[src/rtl/qfc_pkg.sv]
// Shared definitions for the queue flow controller: FSM state encoding
// and the default sizing/divider values.
package qfc_pkg;

  localparam int QFC_DEPTH    = 8;
  localparam int QFC_LEN_W    = 4;
  localparam int QFC_DIV_FAST = 10;
  localparam int QFC_DIV_SLOW = 100;

  typedef enum logic [1:0] {
    ST_IDLE = 2'd0,
    ST_ENQ  = 2'd1,
    ST_DEQ  = 2'd2,
    ST_ACK  = 2'd3
  } qfc_state_t;

endpackage

[src/rtl/clk_div_gen.sv]
// Free-running divider: counts 0..DIV-1, drives a registered square wave
// that is high for the upper half of the count, and flags the last count.
module clk_div_gen #(
  parameter int DIV = 10
) (
  input  logic i_clk,
  input  logic i_rst,
  output logic o_clk,
  output logic o_last
);

  localparam int CW = (DIV > 2) ? $clog2(DIV) : 1;
  localparam logic [CW-1:0] CNT_MAX  = CW'(DIV - 1);
  localparam logic [CW-1:0] CNT_HALF = CW'(DIV / 2);

  logic [CW-1:0] r_cnt;
  logic          r_clk;
  logic [CW-1:0] w_cnt_nxt;

  assign w_cnt_nxt = (r_cnt == CNT_MAX) ? '0 : r_cnt + CW'(1);

  // Advance the counter; the wave is computed from the next count so it
  // is high exactly while the counter sits in the upper half.
  always_ff @(posedge i_clk or posedge i_rst) begin
    if (i_rst) begin
      r_cnt <= '0;
      r_clk <= 1'b0;
    end else begin
      r_cnt <= w_cnt_nxt;
      r_clk <= (w_cnt_nxt >= CNT_HALF);
    end
  end

  assign o_clk  = r_clk;
  assign o_last = (r_cnt == CNT_MAX);

endmodule

[src/rtl/queue_flow_ctrl.sv]
// Flow controller between a deserializer, a slow byte queue and two
// dequeue consumers. Queue commands are slot-aligned to the slow clock
// so the queue samples stable levels on its rising edge mid-slot.
//
// Handshakes: des_ready is a level "byte available"; the controller
// enqueues it for one slot, then holds des_ack high until des_ready has
// been seen low and at least DIV_FAST cycles have passed. req_a/req_b
// are levels; a grant lasts one full slot together with q_dequeue and
// is not shortened if the request drops mid-slot.
module queue_flow_ctrl
  import qfc_pkg::*;
#(
  parameter int DEPTH    = QFC_DEPTH,
  parameter int LEN_W    = QFC_LEN_W,
  parameter int DIV_FAST = QFC_DIV_FAST,
  parameter int DIV_SLOW = QFC_DIV_SLOW
) (
  input  logic             clock_1MHz,
  input  logic             rst,
  output logic             clk_100KHz,
  output logic             clk_10KHz,
  input  logic             des_ready,
  output logic             des_ack,
  input  logic [LEN_W-1:0] q_len,
  output logic             q_enqueue,
  output logic             q_dequeue,
  input  logic             req_a,
  input  logic             req_b,
  output logic             gnt_a,
  output logic             gnt_b,
  output logic             busy,
  output logic             len_err,
  output qfc_state_t       o_dbg_state
);

  localparam int AW = (DIV_FAST > 2) ? $clog2(DIV_FAST) : 1;
  localparam logic [AW-1:0]    ACK_MIN = AW'(DIV_FAST - 1);
  localparam logic [LEN_W-1:0] DEPTH_L = LEN_W'(DEPTH);

  logic             w_fast_unused;
  logic             w_slot_end;
  logic [1:0]       r_des_s;
  logic [1:0]       r_req_a_s;
  logic [1:0]       r_req_b_s;
  qfc_state_t       r_state;
  logic             r_enq;
  logic             r_deq;
  logic             r_gnt_a;
  logic             r_gnt_b;
  logic             r_ack;
  logic             r_len_err;
  logic             r_ptr_b;
  logic [LEN_W-1:0] r_len_cap;
  logic [AW-1:0]    r_ack_cnt;
  logic             w_has_room;
  logic             w_not_empty;
  logic             w_any_req;
  logic             w_pick_b;

  clk_div_gen #(.DIV(DIV_FAST)) u_div_fast (
    .i_clk  (clock_1MHz),
    .i_rst  (rst),
    .o_clk  (clk_100KHz),
    .o_last (w_fast_unused)
  );

  clk_div_gen #(.DIV(DIV_SLOW)) u_div_slow (
    .i_clk  (clock_1MHz),
    .i_rst  (rst),
    .o_clk  (clk_10KHz),
    .o_last (w_slot_end)
  );

  // Two-flop synchronizers for the asynchronous request/ready levels.
  always_ff @(posedge clock_1MHz or posedge rst) begin
    if (rst) begin
      r_des_s   <= '0;
      r_req_a_s <= '0;
      r_req_b_s <= '0;
    end else begin
      r_des_s   <= {r_des_s[0], des_ready};
      r_req_a_s <= {r_req_a_s[0], req_a};
      r_req_b_s <= {r_req_b_s[0], req_b};
    end
  end

  assign w_has_room  = (q_len < DEPTH_L);
  assign w_not_empty = (q_len != '0);
  assign w_any_req   = r_req_a_s[1] | r_req_b_s[1];
  // B wins when it is the only requester or when both ask and it is B's turn.
  assign w_pick_b    = r_req_b_s[1] & (~r_req_a_s[1] | r_ptr_b);

  // Control FSM: decisions at slot boundaries, ACK exit at any cycle.
  always_ff @(posedge clock_1MHz or posedge rst) begin
    if (rst) begin
      r_state   <= ST_IDLE;
      r_enq     <= 1'b0;
      r_deq     <= 1'b0;
      r_gnt_a   <= 1'b0;
      r_gnt_b   <= 1'b0;
      r_ack     <= 1'b0;
      r_len_err <= 1'b0;
      r_ptr_b   <= 1'b0;
      r_len_cap <= '0;
      r_ack_cnt <= '0;
    end else begin
      case (r_state)
        ST_IDLE: begin
          if (w_slot_end) begin
            if (r_des_s[1] && w_has_room) begin
              r_state   <= ST_ENQ;
              r_enq     <= 1'b1;
              r_len_cap <= q_len;
            end else if (w_any_req && w_not_empty) begin
              r_state <= ST_DEQ;
              r_deq   <= 1'b1;
              if (w_pick_b) begin
                r_gnt_b <= 1'b1;
                r_ptr_b <= 1'b0;
              end else begin
                r_gnt_a <= 1'b1;
                r_ptr_b <= 1'b1;
              end
            end
          end
        end
        ST_ENQ: begin
          if (w_slot_end) begin
            r_enq     <= 1'b0;
            r_ack     <= 1'b1;
            r_ack_cnt <= '0;
            r_state   <= ST_ACK;
            if (q_len != r_len_cap + LEN_W'(1)) r_len_err <= 1'b1;
          end
        end
        ST_ACK: begin
          if (r_ack_cnt != ACK_MIN) begin
            r_ack_cnt <= r_ack_cnt + AW'(1);
          end else if (!r_des_s[1]) begin
            r_ack   <= 1'b0;
            r_state <= ST_IDLE;
          end
        end
        ST_DEQ: begin
          if (w_slot_end) begin
            r_deq   <= 1'b0;
            r_gnt_a <= 1'b0;
            r_gnt_b <= 1'b0;
            r_state <= ST_IDLE;
          end
        end
        default: r_state <= ST_IDLE;
      endcase
    end
  end

  assign q_enqueue   = r_enq;
  assign q_dequeue   = r_deq;
  assign gnt_a       = r_gnt_a;
  assign gnt_b       = r_gnt_b;
  assign des_ack     = r_ack;
  assign len_err     = r_len_err;
  assign busy        = (r_state != ST_IDLE);
  assign o_dbg_state = r_state;

endmodule

[config.mk]
export PLATFORM = ihp-sg13g2
export DESIGN_NAME = queue_flow_ctrl
export DESIGN_NICKNAME = d
export VERILOG_FILES = /design/src/rtl/qfc_pkg.sv /design/src/rtl/clk_div_gen.sv /design/src/rtl/queue_flow_ctrl.sv
export SDC_FILE = /design/constraint.sdc
export NUM_CORES = 1
export LEC_CHECK = 0
export BUFFER_PORTS_ARGS = -buffer_cell sg13g2_buf_4
export CAP_MARGIN = 15
export CORE_MARGIN = 24
export CORE_UTILIZATION = 51
export DETAILED_ROUTE_END_ITERATION = 6
export GPL_TIMING_DRIVEN = 0
export PLACE_DENSITY = 0.76
export SYNTH_ARGS = -nofsm -noshare
export SYNTH_HDL_FRONTEND = slang
export SYNTH_SLANG_ARGS = --single-unit
[constraint.sdc]
create_clock -name clock_1MHz -period 1.06 [get_ports clock_1MHz]
set_input_delay 0.053 -clock clock_1MHz [delete_from_list [all_inputs] [get_ports clock_1MHz]]
set_output_delay 0.053 -clock clock_1MHz [all_outputs]
set_load 0.1 [all_outputs]
==> results.json, run 1 <==
{
  "h-tree-depth": 3,
  "seqCellArea_um2": 1780,
  "wl_metal3_um": 2140,
  "finalSetupViolCount": 0,
  "crit_type": "flop to flop",
  "power.leakage_nw": 134,
  "end_kind": "flop",
  "layout_common_cells": "buf_4, dfrbpq_1, buf_1, inv_1, a21oi_1",
  "synth_fp_nets": 175,
  "hold_viol_final": 0,
  "crit_path_start_kind": "flop",
  "routedWlPerCell_um": 22.1,
  "grt_overflow": 0,
  "die-height_um": 125,
  "drv_cap": 0,
  "grt_pass1_vias": 1372,
  "startpoint": "u_div_slow.r_cnt[4]",
  "viasPerCell": 5.99,
  "area_delta_synth_final_pct": 24.9,
  "yosysWarnings": 1,
  "layout_commonest_cell": "buf_4",
  "fmax_mhz": 977,
  "finalPower_mw": 2.64,
  "core_um2": 5480,
  "synthesis.area_um2": 2990,
  "io_pins": 20,
  "antenna_cells": 0,
  "numCtsBuffers": 9,
  "synth_cells": 166,
  "r2r_start": "u_div_slow.r_cnt[4]",
  "holdCritStartpoint": "q_len[2]",
  "via_count": 1365,
  "wl_metal2_um": 2810,
  "multi_input_area_um2": 1140,
  "grt.total_usage_pct": 4.70,
  "cts_buffer_depth": 2,
  "fin_skew_ps": 4.49,
  "first_iter_violations": 39,
  "path_clk_slew_ps": 40,
  "n_fill_cell": 251,
  "ys_seq_elements": 36,
  "hpwl_um": 3680,
  "grt_pass1_wl_um": 8150,
  "die_x_um": 125,
  "finalCritPeriodShare_pct": 96.6,
  "clock-sinks": 36,
  "crit_fanout": 6,
  "reg2regPathDepth": 5,
  "p_per_area_nw_per_um2": 706,
  "drive_gt1_share_pct": 22.4,
  "status": "finished, final reports clean",
  "nets": 232,
  "r2r_end": "gnt_b",
  "slew_viol_final": 0,
  "r2r_slack_ps": 40,
  "drcViolationCount": 0,
  "slew_headroom_pct": 91.0,
  "cts_tree": "built",
  "rows": 19,
  "tightest_slew_ps": 224,
  "root_buffer": "buf_4",
  "hold_path_class": "input pin to flop",
  "yosysTopAreaCell": "dfrbpq_1",
  "synth_cell_types": 26,
  "synth.area.top_cells": "dfrbpq_1, a21oi_1, mux2_1, o21ai_1, inv_1",
  "dr_wl_metal4_um": 81,
  "drv_fanout": 0,
  "synth-main-ff-cell": "dfrbpq_1",
  "dr.pass1.iters": 4,
  "route.antenna.remaining_nets": 0,
  "rsz0062_at_grt": "true",
  "period_needed_ps": 1020,
  "die-area_um2": 15500,
  "synth.top_cell.area_share_pct": 58.9,
  "start_util_pct": 54.6,
  "min_path_cells": 2,
  "irDropWorstVdd_v": 0.00708,
  "routabilityCongestion": 0.504,
  "routed_wl_um": 5030,
  "grt_antenna_before_repair": 0,
  "avgSynthCellArea_um2": 18.0,
  "insertion_delay_ps": 220,
  "grt_max_degree": 9,
  "n_tap_cell": 0,
  "final_util_pct": 68.2,
  "arrival_ps": 1120,
  "hold_end": "r_len_cap[2]",
  "io_buffers": 19,
  "setup_tns_ps": 0,
  "ys_seq_area_share_pct": 58.9,
  "cp_data_required_time_ps": 1160
}
cell type report:
class                      count  share of cell area [%]
clock inverter                 4                   0.583
sequential                    36                    47.6
clock buffer                  12                    4.08
multi-input combinational    110                    30.6
buffer                         3                   0.777
inverter                      17                    2.48
timing repair buffer          46                    13.8
critical path, stage by stage, from the launching register on:
cell,delay [ps]
dfrbpq_2,210
or3_1,210
buf_2,110
nor3_2,150
nand4_1,140
a21oi_1,80
registers in the layout (all words and copies together) (netlist names):
name              cells
q_enqueue             1
o_dbg_state           2
q_dequeue             1
r_des_s               2
u_div_fast.o_clk      1
r_req_b_s             2
u_div_slow.r_cnt      7
r_ack_cnt             4
u_div_fast.r_cnt      4
gnt_a                 1
r_len_cap             4
r_ptr_b               1
r_req_a_s             2
len_err               1
u_div_slow.o_clk      1
gnt_b                 1
des_ack               1
worst max path at each step:
stage | end | slack, ps | depth (start not counted)
5_1_grt | gnt_b | -40 | 5
4_1_cts | gnt_b | -4 | 5
6_report | gnt_b | 40 | 5
2_1_floorplan | r_len_cap[1] | 10 | 4
3_5_place_dp | r_len_cap[0] | -190 | 4
3_3_place_gp | gnt_b | -180 | 4
routing by layer:
layer / part of all wire (%) / global-route usage [%]
Metal2: 56 / 11.6
Metal3: 43 / 7.61
Metal4: 1.6 / 0
Metal5: 0 / 0
stage by stage:
step	hold WS, ps	instance area (um2)	cells	setup WS (ps)
detailed placement	145	3330	193	-189
global route	15.8	3740	228	-44.5
global placement	145	3270	185	-177
floorplan	85.2	3000	166	9.82
finish	34.7	3740	228	36.5
CTS	21.4	3620	218	-4.13
timing repair:
| item | in CTS | in global routing |
|---|---|---|
| setup buffers | 6 | 10 |
| endpoints found under the hold margin | 3 | 0 |
| hold buffers | 3 | 0 |
| cloned | 0 | 0 |
| resized for setup | 3 | 14 |
| setup endpoints to repair | 12 | 18 |
| pin swaps | 5 | 7 |
cells in the mapped netlist, types with 4 or more instances:
cell type,count
nand2_1,11
nor2b_1,4
a21oi_1,16
nor3_1,4
nand4_1,4
nand3_1,8
xnor2_1,6
dfrbpq_1,36
and2_1,6
nor2_1,10
o21ai_1,14
nand2b_1,7
mux2_1,7
inv_1,17
power breakdown:
group / internal, mW / total, mW / switching [mW]
clock network: 0.353 / 0.663 / 0.309
logic: 0.0516 / 0.147 / 0.0949
registers: 1.82 / 1.83 / 0.0107
kinds of logic after synthesis:
family / synth area share (%)
buffers and inverters: 4.06
XOR/XNOR: 3.40
AND/OR/NAND/NOR: 18.5
flip-flops: 58.9
AO/OA/AOI/OAI: 10.9
multiplexers: 4.25
Note: power is estimated with default switching activity, not from simulation.
==> inputs of run 2 (changes only) <==
SETUP_SLACK_MARGIN = 0.1   (was default)
==> run 2 against run 1 <==
  * First-iteration DRC count increased to 3.2 times the previous value
  * Clock-buffer cell count shrank 1
  * Critical endpoint is now q_enqueue
  * Via count grew 2.8%
  * Sequential cell count unchanged
  * Wire length is 8.2% higher
==> results.json, run 2 (synthesized netlist as in run 1, its figures left out) <==
{
  "dr_wl_metal4_um": 281,
  "grt_pass1_wl_um": 8470,
  "die_x_um": 125,
  "n_fill_cell": 246,
  "crit_type": "flop to flop",
  "nets": 238,
  "wl_metal3_um": 2220,
  "root_buffer": "buf_4",
  "viasPerCell": 6.02,
  "via_count": 1403,
  "drv_cap": 0,
  "routedWlPerCell_um": 23.4,
  "slowest_stage": "dfrbpq_2",
  "cts_tree": "built",
  "path_clk_slew_ps": 40,
  "hpwl_um": 3680,
  "area_delta_synth_final_pct": 27.5,
  "arrival_ps": 1100,
  "hold_path_class": "input pin to flop",
  "grt.total_usage_pct": 4.94,
  "n_tap_cell": 0,
  "setup_slack_ps": 52.0,
  "rows": 19,
  "drcViolationCount": 0,
  "rsz0062_at_grt": "true",
  "irDropWorstVdd_v": 0.00798,
  "crit_path_start_kind": "flop",
  "cp_data_required_time_ps": 1150,
  "core_um2": 5480,
  "slew_viol_final": 0,
  "routed_wl_um": 5450,
  "numCtsBuffers": 9,
  "io_buffers": 19,
  "layout_commonest_cell": "buf_4",
  "finalCritPeriodShare_pct": 95.1,
  "status": "finished, final reports clean",
  "hold_viol_final": 0,
  "slew_headroom_pct": 90.7,
  "crit_chain": "nand4_1 > buf_2 > buf_2 > nor3_2 > a21oi_1 > a21oi_1",
  "min_path_cells": 2,
  "wl_metal2_um": 2940,
  "first_iter_violations": 123,
  "finalSetupViolCount": 0,
  "antenna_cells": 0,
  "die-area_um2": 15500,
  "period_needed_ps": 1010,
  "tightest_slew_ps": 232,
  "drv_fanout": 0,
  "start_util_pct": 54.6,
  "dpl_worst_slack_ps": -141,
  "grt_antenna_before_repair": 0,
  "grt_overflow": 0,
  "power.leakage_nw": 130,
  "route.antenna.remaining_nets": 0,
  "grt_pass1_vias": 1374,
  "drive_gt1_share_pct": 25.3,
  "end_kind": "flop",
  "dr.pass1.iters": 4,
  "p_per_area_nw_per_um2": 691,
  "layout_common_cells": "buf_4, dfrbpq_1, buf_1, inv_1, a21oi_1",
  "clock-sinks": 36,
  "crit_fanout": 4,
  "fin_skew_ps": 5.00,
  "largest_reg_flops": 7,
  "regMostFlops": "u_div_slow.r_cnt",
  "cts_buffer_depth": 2,
  "die-height_um": 125,
  "slowest_delay_ps": 200,
  "final_util_pct": 69.6,
  "h-tree-depth": 3,
  "fmax_mhz": 992,
  "routabilityCongestion": 0.527,
  "reg2regPathDepth": 6,
  "io_pins": 20,
  "grt_max_degree": 9,
  "insertion_delay_ps": 220
}
run 2: area by class of cell:
class / instances / area (um2) / area share (%)
clock buffers: 11 / 145 / 3.80
plain buffers: 3 / 32.7 / 0.856
multi-input cells: 110 / 1160 / 30.5
clock inverters: 4 / 21.8 / 0.571
repair buffers: 52 / 579 / 15.2
flip-flops and latches: 36 / 1780 / 46.6
inverters: 17 / 94.3 / 2.47
run 2: power breakdown:
part	total [mW]	internal [mW]	switching (mW)
Clock	0.661	0.343	0.318
Combinational	0.148	0.0520	0.0958
Sequential	1.83	1.82	0.00997
run 2: path summary, 6_finish.rpt:
check / startpoint / end / slack [ps]
max in group asynchronous: rst / u_div_fast.r_cnt[1] / 460
worst max-delay path: u_div_slow.r_cnt[6] / q_enqueue / 50
worst min register to register: r_req_a_s[0] / r_req_a_s[1] / 200
worst min-delay path: q_len[1] / r_len_cap[1] / 40
min in group asynchronous: rst / u_div_slow.r_cnt[1] / 310
worst max register to register: u_div_slow.r_cnt[6] / q_enqueue / 50
run 2: critical path: cells and delay by family, from the launching register on:
kind | cells | cell delay, ps
AND/OR/NAND/NOR | 2 | 290
buffers and inverters | 2 | 210
flip-flops | 1 | 200
AO/OA/AOI/OAI | 2 | 190
run 2: what timing repair did:
action | 4_1_cts | 5_1_grt
setup endpoints to repair | 18 | 19
gates resized for setup | 10 | 13
endpoints found under the hold margin | 3 | 0
pin swaps | 7 | 12
hold buffers | 3 | 0
setup buffers | 11 | 12
run 2: per-stage QoR:
stage               std cells  cell area, um2  power (mW)  hold slack [ps]  setup TNS [ps]
floorplan                 166            3000        1.93             85.2               0
global placement          185            3280        1.98              145           -3460
detailed placement        192            3330        1.99              145            -843
CTS                       221            3680        2.66             21.9               0
global route              233            3820        2.73             17.3           -39.9
finish                    233            3820        2.64             36.4               0
run 2: per-layer routing:
metal	up-vias	global-route usage [%]	part of all wire [%]
Metal1	729	-	-
Metal2	627	13.1	54
Metal3	47	7.34	41
Metal4	0	0	5.2
Metal5	-	0	0
